File: config.mk
export PLATFORM = asap7
export DESIGN_NAME = latch_mem_ctrl_flat
export DESIGN_NICKNAME = d
export VERILOG_FILES = /design/src/rtl/latch_mem_pkg.sv /design/src/rtl/latch_mem_ctrl_if.sv /design/src/rtl/latch_word_array.sv /design/src/rtl/latch_mem_ctrl.sv /design/src/flat_wrapper.sv
export SDC_FILE = /design/constraint.sdc
export NUM_CORES = 1
export LEC_CHECK = 0
export BUFFER_PORTS_ARGS = -buffer_cell BUFx2_ASAP7_75t_R
export CAP_MARGIN = 20
export CORE_MARGIN = 1.5
export CORE_UTILIZATION = 65
export CORNER = BC
export CTS_CLUSTER_DIAMETER = 5
export DETAILED_ROUTE_END_ITERATION = 12
export GPL_ROUTABILITY_DRIVEN = 0
export PLACE_DENSITY = 0.85
export SLEW_MARGIN = 40
export SYNTH_ARGS = -nofsm -noshare
export SYNTH_HDL_FRONTEND = slang
export SYNTH_SLANG_ARGS = --single-unit
File: constraint.sdc
# times in ps, capacitances in fF
create_clock -name clk -period 375 [get_ports clk]
set_clock_uncertainty 20 [all_clocks]
set_input_delay 0 -clock clk [delete_from_list [all_inputs] [get_ports clk]]
set_output_delay 0 -clock clk [all_outputs]
set_load 0.5 [all_outputs]
File: src/rtl/latch_mem_pkg.sv
// latch_mem_pkg: shared state encoding and sizing helpers for the latch memory controller
package latch_mem_pkg;
    typedef enum logic [1:0] {
        ST_SETUP  = 2'b00,
        ST_ACCESS = 2'b01,
        ST_HOLD   = 2'b10,
        ST_IDLE   = 2'b11
    } state_e;

    function automatic int cnt_width(input int acc);
        return (acc > 2) ? $clog2(acc) : 1;
    endfunction
endpackage

File: src/rtl/latch_mem_ctrl_if.sv
// latch_mem_ctrl_if: 4-phase select/valid request bus between requester and controller
interface latch_mem_ctrl_if #(
    parameter int WIDTH  = 8,
    parameter int ADDR_W = 4
);
    logic              select;
    logic              op;
    logic [ADDR_W-1:0] addr;
    logic [WIDTH-1:0]  wdata;
    logic              valid;
    logic              rw;
    logic [WIDTH-1:0]  rdata;
    logic              err;
    logic              busy;
    logic [1:0]        state;

    modport master (output select, op, addr, wdata, input valid, rw, rdata, err, busy, state);
    modport slave  (input select, op, addr, wdata, output valid, rw, rdata, err, busy, state);
endinterface

File: src/rtl/latch_word_array.sv
// latch_word_array: DEPTH x WIDTH storage with async clear, one write port and a combinational read port
module latch_word_array #(
    parameter int WIDTH  = 8,
    parameter int DEPTH  = 16,
    parameter int ADDR_W = 4
) (
    input  logic              clk,
    input  logic              rst_n,
    input  logic              we_i,
    input  logic [ADDR_W-1:0] waddr_i,
    input  logic [WIDTH-1:0]  wdata_i,
    input  logic [ADDR_W-1:0] raddr_i,
    output logic [WIDTH-1:0]  rdata_o
);
    localparam logic [ADDR_W:0] DEPTH_L = (ADDR_W+1)'(DEPTH);

    logic [WIDTH-1:0] mem_q [DEPTH];

    // Clear every word on reset; otherwise commit the addressed word when enabled and in range
    always_ff @(posedge clk or negedge rst_n) begin
        if (!rst_n) begin
            for (int i = 0; i < DEPTH; i++) mem_q[i] <= '0;
        end else if (we_i && ({1'b0, waddr_i} < DEPTH_L)) begin
            mem_q[waddr_i] <= wdata_i;
        end
    end

    assign rdata_o = ({1'b0, raddr_i} < DEPTH_L) ? mem_q[raddr_i] : '0;
endmodule

File: src/rtl/latch_mem_ctrl.sv
// latch_mem_ctrl: handshake FSM, access-window counter and capture registers in front of the latch array
module latch_mem_ctrl #(
    parameter int WIDTH      = 8,
    parameter int DEPTH      = 16,
    parameter int ADDR_W     = 4,
    parameter int ACC_CYCLES = 2
) (
    input logic             clk,
    input logic             rst_n,
    latch_mem_ctrl_if.slave bus
);
    import latch_mem_pkg::*;

    localparam int              CW       = cnt_width(ACC_CYCLES);
    localparam logic [CW-1:0]   CNT_INIT = CW'(ACC_CYCLES - 1);
    localparam logic [ADDR_W:0] DEPTH_L  = (ADDR_W+1)'(DEPTH);

    state_e            state_q, state_d;
    logic [CW-1:0]     cnt_q, cnt_d;
    logic              op_q, op_d;
    logic [ADDR_W-1:0] addr_q, addr_d;
    logic [WIDTH-1:0]  wdata_q, wdata_d;
    logic              err_q, err_d;
    logic [WIDTH-1:0]  rdata_q, rdata_d;
    logic [WIDTH-1:0]  arr_rdata;
    logic              last;

    assign last = (state_q == ST_ACCESS) && (cnt_q == '0);

    latch_word_array #(.WIDTH(WIDTH), .DEPTH(DEPTH), .ADDR_W(ADDR_W)) u_arr (
        .clk     (clk),
        .rst_n   (rst_n),
        .we_i    (last && op_q && !err_q),
        .waddr_i (addr_q),
        .wdata_i (wdata_q),
        .raddr_i (addr_q),
        .rdata_o (arr_rdata)
    );

    // Next-state logic: request capture in IDLE, range check in SETUP, commit on the last ACCESS cycle
    always_comb begin
        state_d = state_q;
        cnt_d   = cnt_q;
        op_d    = op_q;
        addr_d  = addr_q;
        wdata_d = wdata_q;
        err_d   = err_q;
        rdata_d = rdata_q;
        case (state_q)
            ST_IDLE: if (bus.select) begin
                state_d = ST_SETUP;
                op_d    = bus.op;
                addr_d  = bus.addr;
                wdata_d = bus.wdata;
                err_d   = 1'b0;
            end
            ST_SETUP: begin
                state_d = ST_ACCESS;
                cnt_d   = CNT_INIT;
                err_d   = {1'b0, addr_q} >= DEPTH_L;
            end
            ST_ACCESS: if (cnt_q == '0) begin
                state_d = ST_HOLD;
                rdata_d = op_q ? rdata_q : (err_q ? '0 : arr_rdata);
            end else begin
                cnt_d = cnt_q - CW'(1);
            end
            ST_HOLD: state_d = bus.select ? ST_HOLD : ST_IDLE;
            default: state_d = ST_IDLE;
        endcase
    end

    // State and capture registers; async reset drops any uncommitted write
    always_ff @(posedge clk or negedge rst_n) begin
        if (!rst_n) begin
            state_q <= ST_IDLE;
            cnt_q   <= '0;
            op_q    <= 1'b0;
            addr_q  <= '0;
            wdata_q <= '0;
            err_q   <= 1'b0;
            rdata_q <= '0;
        end else begin
            state_q <= state_d;
            cnt_q   <= cnt_d;
            op_q    <= op_d;
            addr_q  <= addr_d;
            wdata_q <= wdata_d;
            err_q   <= err_d;
            rdata_q <= rdata_d;
        end
    end

    assign bus.valid = state_q == ST_HOLD;
    assign bus.busy  = (state_q == ST_SETUP) || (state_q == ST_ACCESS);
    assign bus.rw    = op_q;
    assign bus.err   = err_q;
    assign bus.rdata = rdata_q;
    assign bus.state = state_q;
endmodule

File: src/flat_wrapper.sv
// flat-port wrapper written by rule: the top's interface ports become plain ports
module latch_mem_ctrl_flat import latch_mem_pkg::*;
#(
    parameter int WIDTH      = 8,
    parameter int DEPTH      = 16,
    parameter int ADDR_W     = 4,
    parameter int ACC_CYCLES = 2
)
  (clk, rst_n, bus_select, bus_op, bus_addr, bus_wdata, bus_valid, bus_rw, bus_rdata, bus_err, bus_busy, bus_state);
  latch_mem_ctrl_if #(.WIDTH(WIDTH), .ADDR_W(ADDR_W)) bus_i ();
  input logic clk;
  input logic rst_n;
  input wire logic [$bits(bus_i.select)-1:0] bus_select;
  input wire logic [$bits(bus_i.op)-1:0] bus_op;
  input wire logic [$bits(bus_i.addr)-1:0] bus_addr;
  input wire logic [$bits(bus_i.wdata)-1:0] bus_wdata;
  output wire logic [$bits(bus_i.valid)-1:0] bus_valid;
  output wire logic [$bits(bus_i.rw)-1:0] bus_rw;
  output wire logic [$bits(bus_i.rdata)-1:0] bus_rdata;
  output wire logic [$bits(bus_i.err)-1:0] bus_err;
  output wire logic [$bits(bus_i.busy)-1:0] bus_busy;
  output wire logic [$bits(bus_i.state)-1:0] bus_state;
  assign bus_i.select = bus_select;
  assign bus_i.op = bus_op;
  assign bus_i.addr = bus_addr;
  assign bus_i.wdata = bus_wdata;
  assign bus_valid = bus_i.valid;
  assign bus_rw = bus_i.rw;
  assign bus_rdata = bus_i.rdata;
  assign bus_err = bus_i.err;
  assign bus_busy = bus_i.busy;
  assign bus_state = bus_i.state;
  latch_mem_ctrl #(.WIDTH(WIDTH), .DEPTH(DEPTH), .ADDR_W(ADDR_W), .ACC_CYCLES(ACC_CYCLES)) u_core (.clk(clk), .rst_n(rst_n), .bus(bus_i));
endmodule
### Word-level counts from Yosys, hierarchy flattened

Cells that the tools add are included.

| word-level totals | value |
|---|---|
| bits in registers | 153 |
| output and inout bits | 14 |
| input bits | 16 |
| logic and storage cells | 62 |

| operators by class | value |
|---|---|
| equality and inequality tests | 5 |
| reductions and logical operators | 13 |
| $add $sub $neg | 1 |
| $lt $le $gt $ge | 2 |
| bitwise logic cells | 3 |
| muxes and demuxes | 15 |

Operators with widths:

| kind | number |
|---|---|
| bitwise mux 128 bit | 1 |
| binary-select mux 8 bit (select 4 bit) | 1 |
| demux 8 bit (select 4 bit) | 1 |
| 2-to-1 mux 8 bit | 4 |
| one-hot mux 2 bit (4 select lines) | 1 |
| AND reduction 2 bit | 3 |
| >= comparator 5 bit, second input constant | 1 |
| < comparator 5 x 1 -> 1 bit, second input constant | 1 |
| inverter 4 -> 5 bit | 1 |
| equality test 2 bit, second input constant | 2 |
| logical AND 1 bit | 4 |
| 2-to-1 mux 2 bit | 2 |
| != test 2 bit, second input constant | 2 |
| one-hot mux 1 bit (2 select lines) | 2 |
| nonzero test 2 bit | 2 |
| 2-to-1 mux 1 bit | 3 |
| AND reduction 3 bit | 1 |
| equality test 2 x 1 -> 1 bit, second input constant | 1 |
| zero test 2 bit | 1 |
| inverter 1 bit | 2 |
| zero test 1 bit | 1 |
| logical OR 1 bit | 1 |
| subtractor 1 bit, second input constant | 1 |

### Logic depth before layout (Yosys ltp)

Gate-level depths: netlist (run 1).

| logic depth | value |
|---|---|
| depth after elaboration | 6 |
| gate-level depth with buffers | 9 |
| gate-level depth less buffers | 5 |

### By module

Synthesis (run 1) repeated with hierarchy kept, for this count alone.

| second synthesis, totals | value |
|---|---|
| cells, all modules | 807 |
| area total of the unflattened synthesis | 118.244 um2 |

Modules (own cells, without submodules):

| module | seq. area each (um2) | times used | cells an instance | area an instance (um2) |
|---|---|---|---|---|
| latch_word_array | 48.522 | 1 | 695 | 101.491 |
| latch_mem_ctrl | 9.098 | 1 | 112 | 16.752 |

### Worst setup path after synthesis (run 1)

Ideal clock, no wire load.

| timing path | value |
|---|---|
| path kind | reg-to-reg |
| start point | reg u_core.state_q[1], in the netlist u_core.bus.state[1] |
| end point | reg u_core.u_arr.mem_q[121] (netlist bit) |
| path buffers | 2 |
| arrival | 171.8 ps |
| cell stages (with the launch flop) | 8 |
| library setup time | 14.7 ps |
| clock period less this slack | 206.5 ps |
| data required time | 340.3 ps |
| setup slack | 168.5 ps |
| path through | DFFASRHQNx1 > BUFx6f > AND2x4 > AND5x2 > BUFx6f > NAND2x2 > NAND2x1 > OA21x2 |

| between the ends | value |
|---|---|
| longest elaborated chain between the ends | 4 |

Ends and longest elaborated chain:

| item | RTL line | source |
|---|---|---|
| start, declared | latch_mem_ctrl.sv:18 | `state_e state_q, state_d;` |
| start signal, assigned | latch_mem_ctrl.sv:84 | `state_q <= state_d;` |
| equality test 2 x 1 -> 1 bit | latch_mem_ctrl.sv:28 | `assign last = (state_q == ST_ACCESS) && (cnt_q == '0);` |
| logical AND 1 bit | latch_mem_ctrl.sv:28 |  |
| logical AND 1 bit (2 in series) | latch_mem_ctrl.sv:33 | `.we_i (last && op_q && !err_q),` |
| end signal, assigned by index | latch_word_array.sv:24 | `mem_q[waddr_i] <= wdata_i;` |
| end, declared | latch_word_array.sv:17 | `logic [WIDTH-1:0] mem_q [DEPTH];` |

No other way between the ends.
A chain may end at the register's enable or synchronous reset.

### Worst setup path in the final report (run 1)

| timing path | value |
|---|---|
| start point | reg u_core.addr_q[0] |
| end point | reg u_core.u_arr.mem_q[0] (netlist bit) |

| between the ends | value |
|---|---|
| longest elaborated chain between the ends | 6 |
| elaborated cells between the ends (all ways) | 7 |
| classes of those cells | order compare (2); mux (3); bitwise (1); reduce/logical (1) |

Ends and longest elaborated chain:

| item | RTL line | source |
|---|---|---|
| start, declared | latch_mem_ctrl.sv:21 | `logic [ADDR_W-1:0] addr_q, addr_d;` |
| start signal, assigned | latch_mem_ctrl.sv:87 | `addr_q <= addr_d;` |
| inverter 4 -> 5 bit (not written as such) (*) | latch_word_array.sv:24 |  |
| >= comparator 5 bit (not written as such) / < comparator 5 x 1 -> 1 bit (equally long branches) | latch_word_array.sv:24 |  |
| logical AND 1 bit (not written as such) | latch_word_array.sv:24 |  |
| 2-to-1 mux 8 bit (not written as such) | latch_word_array.sv:24 |  |
| demux 8 bit (select 4 bit) (*) | latch_word_array.sv:24 |  |
| bitwise mux 128 bit (*) | latch_word_array.sv:24 |  |

Every way passes the cells marked *; elsewhere a longest branch is shown, timed or not.

==> results of run 1 <==
==> critical path: stages (launching register included) <==
cell and delay, ps:
DFFASRHQNx1 92, NOR2x1 59, AND3x1 55, NAND2x1 19, OA21x2 19
==> sequential cells by signal, indices dropped and copies added, names as in the netlist <==
register	count
u_core.addr_q	4
u_core.bus.rdata	8
u_core.bus.rw	1
u_core.bus.state	2
u_core.cnt_q	1
u_core.u_arr.mem_q	128
u_core.wdata_q	8
==> timing repair <==
action / CTS / global route
endpoints found under the hold margin: 81 / 8
hold buffers: 104 / 3
setup buffers: 0 / 0
==> cells by family (layout without fill, tap and decap cells) <==
group           Yosys count  after routing  synth area share, %
other cells               2            153               0.0740
buf+inv                 138            251                 8.64
compound gates          252            252                 23.0
flops                   152            152                 48.7
simple gates            257            257                 19.6
==> area by class of cell <==
type	instances	area, µm²	area share [%]
Timing Repair Buffer	145	11.3	8.19
Clock buffer	19	3.83	2.79
Tap cell	98	2.86	2.08
Multi-Input combinational cell	509	50.3	36.5
Tie cell	153	6.69	4.86
Sequential cell	152	57.6	41.9
Inverter	74	3.37	2.45
Clock inverter	13	1.72	1.25
==> routing by layer <==
layer	vias to the layer above	GRT usage, %	wire [µm]
M7	-	0	0
M6	0	0	0
M5	0	2.37	43
M4	53	3.15	377
M3	754	25.7	1410
M2	4693	29.1	880
M1	3007	-	-
==> layout by cell type (no fill, tap or decap), drive strengths merged <==
cell type	synthesis	routed
TIEHI	1	152
AND5	1	1
AND3	42	42
OA21	66	66
AO21	43	43
BUF	64	164
CKINVDC	0	2
AOI21	87	87
OR3	3	3
OA211	56	56
NAND2	113	113
INV	74	85
OR5	8	8
DFFASRHQN	152	152
NOR2	17	17
TIELO	1	1
AND4	2	2
AND2	71	71
==> power groups by stage <==
stage	logic, W	clock network [W]	registers (W)
after floorplan	0.00121	0	0.00117
after CTS	0.00122	0.000584	0.00133
after global routing	0.00130	0.000608	0.00135
after detailed placement	0.00116	0	0.00134
after global placement	0.00115	0	0.00133
final	0.00125	0.000589	0.00134
==> worst paths after layout <==
path / start / endpoint / slack [ps]
min reg2reg: u_core.u_arr.mem_q[48] / u_core.u_arr.mem_q[48] / 19
min in group asynchronous: rst_n / u_core.u_arr.mem_q[122] / 12
max reg2reg: u_core.addr_q[0] / u_core.u_arr.mem_q[0] / 89
min: bus_op / u_core.bus.rw / 5
max: u_core.addr_q[0] / u_core.u_arr.mem_q[0] / 89
max in group asynchronous: rst_n / u_core.u_arr.mem_q[28] / 244
==> stage by stage <==
step / std cells / util (%)
floorplan: 952 / -
global placement: 1022 / 69.5
detailed placement: 1022 / 69.5
CTS: 1158 / 76.9
global route: 1163 / 77.4
finish: 1163 / 77.4
==> flow_summary_export.csv, run 1 <==
group,metric,value,unit
global_route,track_usage,12.4,%
placed_design,dp_slack,101,ps
routing,viasPerCell,7.31,
routing,post_drt_wl_per_cell,2.33,µm
sta,hold_viol,0,
die,boundaryPins,30,
finish,area_delta_synth_final,16.4,%
clocking,clockBufferDepth,2,
die,core,178,µm²
power,p_switching,0.00125,W
sta,fin_crit,286,ps
power,cell_internal_pwr,0.00193,W
critical_path,crit_path_end_kind,"flop",
clocking,ctsResizeCount,0,
clocking,clock_sinks,152,
placed_design,dpl_cell_area,124,µm²
yosys,syn_avg_cell_area,0.148,µm²
clocking,ctsHtreeMaxLevel,4,
clocking,path_clk_slew,13,ps
global_route,grt_start_max_net_pins,67,
routing,route.detailed.drc,0,
run_status,status,"finished, final reports clean",
critical_path,cp-start-kind,"flop",
finish,nFillCells,800,
routing,vias,8507,
power,clock_power_share,18.5,%
finish,finalInstanceArea,138,µm²
routing,dr.pass1.iters,4,
die,die_w,16.5,µm
routing,routed_wl,2710,µm
clocking,cts_buffers,17,
placed_design,hpwl,1600,µm
sta,timing.hold.ws,4.97,ps
critical_path,worstRegToRegCells,4,
yosys,yosys_most_used_dff,"DFFASRHQNx1",
power,switching_share,39.2,%
sta,worst_pin_slew,178,ps
job,maxCapViolCount,0,
global_route,grt_pass1_vias,7520,
yosys,yosysMostFrequentCell,"DFFASRHQNx1",
yosys,syn-cell-area,118,µm²
sta,rsz0062_at_grt,"false",
global_route,grt_pass1_wl,4160,µm
sta,setup_ws,89.4,ps
placed_design,place.port_buffers,28,
power,p_comb_share,39.4,%
clocking,insertion_delay,64,ps
yosys,ys_warn_count,1,
sta,drv_slew,0,
yosys,synth_top_area_share,48.7,%
power,ir_drop,6.95,mV
power,power.density,23100,nW/µm²
yosys,synth_seq_cells,152,
power,finalPower,0.00318,W
yosys,synth_top_cell_by_area,"DFFASRHQNx1",
die,fp.dieH,16.5,µm
die,start_util,66.5,%
power,seq_power_share,42.1,%
sta,slew_headroom,44.2,%
routing,detail-route-antenna-nets,0,
sta,setup_viol_count_final,0,
power,p_leak,66.9,nW
die,rows,49,
clocking,cts_tree,"built",
finish,fin_nets,1068,
critical_path,crit_type,"flop to flop",
sta,setup_tns,0,ps
finish,diodes,0,
yosys,yosys-top-cells-count,"DFFASRHQNx1, NAND2x1, AOI21x1",
critical_path,crit_arrival,313,ps
yosys,synth_area_leaders,"DFFASRHQNx1, AOI21x1, NAND2x1",
sta,fin_crit_sh,76.2,%
finish,post_route_cells_drive_above_1_share,35.5,%
yosys,ys_async_sr_fraction,100,%
yosys,yosysSeqAreaShare,48.7,%
min_path,hp-class,"input port to flop",
sta,fmax,3.50,GHz
yosys,synth_cell_types,27,
critical_path,path_max_fanout,24,
yosys,syn_inst,801,
die,dieArea,272,µm²
global_route,gr-total-overflow,0,
routing,first_iter_violations,280,
min_path,min_path_cells,8,
clocking,cts_root_buf,"BUFx4",
critical_path,cp.required,403,ps
No activity file was read; power rests on OpenSTA's default activity.
==> run 2: changes to the inputs <==
Settings changed: CORE_UTILIZATION 65 to 56, PLACE_DENSITY 0.85 to 0.78.
Clock period 375 ps to 250 ps, I/O delays scaled along.
==> run 2 against run 1 <==
Effect of this change:
- register-to-register slack lost 80 ps
- first-iteration DRC count grew 1.8%
- cell count up 1.8%
- clock-buffer cell count increased by 5
- largest cell class unchanged
==> flow_summary_export.csv, run 2 (same netlist as run 1, synthesis figures left out) <==
group,metric,value,unit
global_route,globalRoutem3Util,21.6,%
critical_path,cp.required,275,ps
sta,rsz0062_at_grt,"false",
power,p_leak,69.3,nW
sta,worst_pin_slew,133,ps
global_route,grt_pass1_wl,4070,µm
sta,fin_crit,241,ps
critical_path,crit_path_max_incr_delay,54,ps
critical_path,crit_arrival,266,ps
global_route,gr-total-overflow,0,
die,dieArea,307,µm²
routing,routed_wl,2630,µm
placed_design,dpl_cell_area,127,µm²
sta,hold_viol,0,
critical_path,path_max_fanout,10,
global_route,globalRoutem2Util,25.2,%
finish,stdcell_count,1184,
min_path,min_from,"bus_wdata[0]",
finish,area_delta_synth_final,17.9,%
clocking,path_clk_slew,13,ps
power,power.density,34600,nW/µm²
die,rows,53,
die,fp.dieH,17.5,µm
routing,post_drt_wl_per_cell,2.22,µm
placed_design,hpwl,1710,µm
critical_path,crit_path_end_kind,"flop",
placed_design,dp_slack,10.5,ps
clocking,insertion_delay,63,ps
finish,largest_reg_flops,128,
routing,viasPerCell,7.09,
finish,multi_input_area,50.3,µm²
finish,diodes,0,
critical_path,r2r-start,"u_core.bus.state[0]",
run_status,status,"finished, final reports clean",
routing,route.detailed.drc,0,
power,ir_drop,9.19,mV
global_route,grt_pass1_vias,7379,
finish,fin_nets,1083,
clocking,cts_root_buf,"BUFx4",
sta,setup_ws,9.05,ps
die,start_util,57.1,%
sta,fmax,4.15,GHz
critical_path,crit_start,"u_core.bus.state[0]",
finish,top_register,"u_core.u_arr.mem_q",
sta,slew_headroom,58.4,%
routing,detail-route-antenna-nets,0,
sta,setup_tns,0,ps
critical_path,critPathSlowestCell,"DFFASRHQNx1",
sta,drv_slew,0,
finish,post_route_cells_drive_above_1_share,36.3,%
finish,seq_area,57.6,µm²
critical_path,crit_path_cell_trace,"INVx3, AND4x1, NAND2x1, OR3x1, AOI21x1",
routing,wl_m2,867,µm
job,maxCapViolCount,0,
clocking,cts_buffers,17,
finish,finalInstanceArea,139,µm²
clocking,cts_tree,"built",
placed_design,placed_cells,1058,
power,finalPower,0.00482,W
clocking,clock_sinks,152,
critical_path,crit_type,"flop to flop",
finish,nFillCells,1028,
routing,first_iter_violations,285,
routing,vias,8395,
routing,dr_wl_m4,370,µm
die,boundaryPins,30,
global_route,track_usage,10.6,%
routing,wl_m3,1350,µm
routing,dr.pass1.iters,4,
sta,fin_crit_sh,96.4,%
finish,final_cell_mix,"DFFASRHQNx1, TIEHIx1, BUFx2, NAND2x1, AOI21x1",
clocking,ctsHtreeMaxLevel,4,
placed_design,place.port_buffers,28,
global_route,grt_start_max_net_pins,48,
global_route,top_usage_layer,"M2",
die,die_w,17.5,µm
global_route,grt_util_m4,3.11,%
critical_path,cp-start-kind,"flop",
min_path,hp-class,"input port to flop",
sta,setup_viol_count_final,0,
die,core,207,µm²
clocking,clockBufferDepth,2,
## run 2: report_power, final
part	leakage (nW)	internal [W]	total [W]	switching (W)
Clock	4.47	0.000498	0.000850	0.000352
Combinational	48.0	0.00103	0.00210	0.00107
Sequential	16.8	0.00148	0.00187	0.000392
## run 2: cell type report
| type | count | area share, % |
|---|---|---|
| Tie cell | 153 | 4.80 |
| Multi-Input combinational cell | 509 | 36.1 |
| Sequential cell | 152 | 41.3 |
| Clock inverter | 6 | 0.345 |
| Timing Repair Buffer | 160 | 9.59 |
| Clock buffer | 24 | 3.19 |
| Inverter | 74 | 2.42 |
| Tap cell | 106 | 2.22 |
## run 2: final timing paths
| check | endpoint | slack (ps) | cells past startpoint |
|---|---|---|---|
| max | u_core.u_arr.mem_q[66] | 9 | 5 |
| min | u_core.wdata_q[0] | 3 | 8 |
| max reg2reg | u_core.u_arr.mem_q[66] | 9 | 5 |
| min reg2reg | u_core.u_arr.mem_q[52] | 19 | 1 |
| max in group asynchronous | u_core.u_arr.mem_q[39] | 122 | 11 |
| min in group asynchronous | u_core.u_arr.mem_q[80] | 7 | 9 |
## run 2: per-stage QoR
stage	hold slack [ps]	util (%)
floorplan	-45.8	-
global placement	-9.80	61.3
detailed placement	-9.52	61.3
CTS	0.516	66.8
global route	2.57	67.3
finish	2.65	67.3
## run 2: what timing repair did
| item | 4_1_cts | 5_1_grt |
|---|---|---|
| resized for setup | 0 | 0 |
| setup buffers | 0 | 2 |
| hold buffers | 90 | 2 |
| endpoints found under the setup margin | 0 | 11 |
| endpoints found under the hold margin | 167 | 15 |
## run 2: metal layers
metal,part of all wire (%),vias to the layer above
M6,0,0
M7,0,-
M1,-,3035
M5,1.7,0
M2,33,4622
M3,51,691
M4,14,47
## run 2: worst max-delay path, delay by kind of cell, from the launching register on
kind / cells / cell delay (ps)
buffers and inverters: 1 / 17
AOI/OAI and AO/OA: 1 / 15
DFF: 1 / 54
and+or+nand+nor: 3 / 111
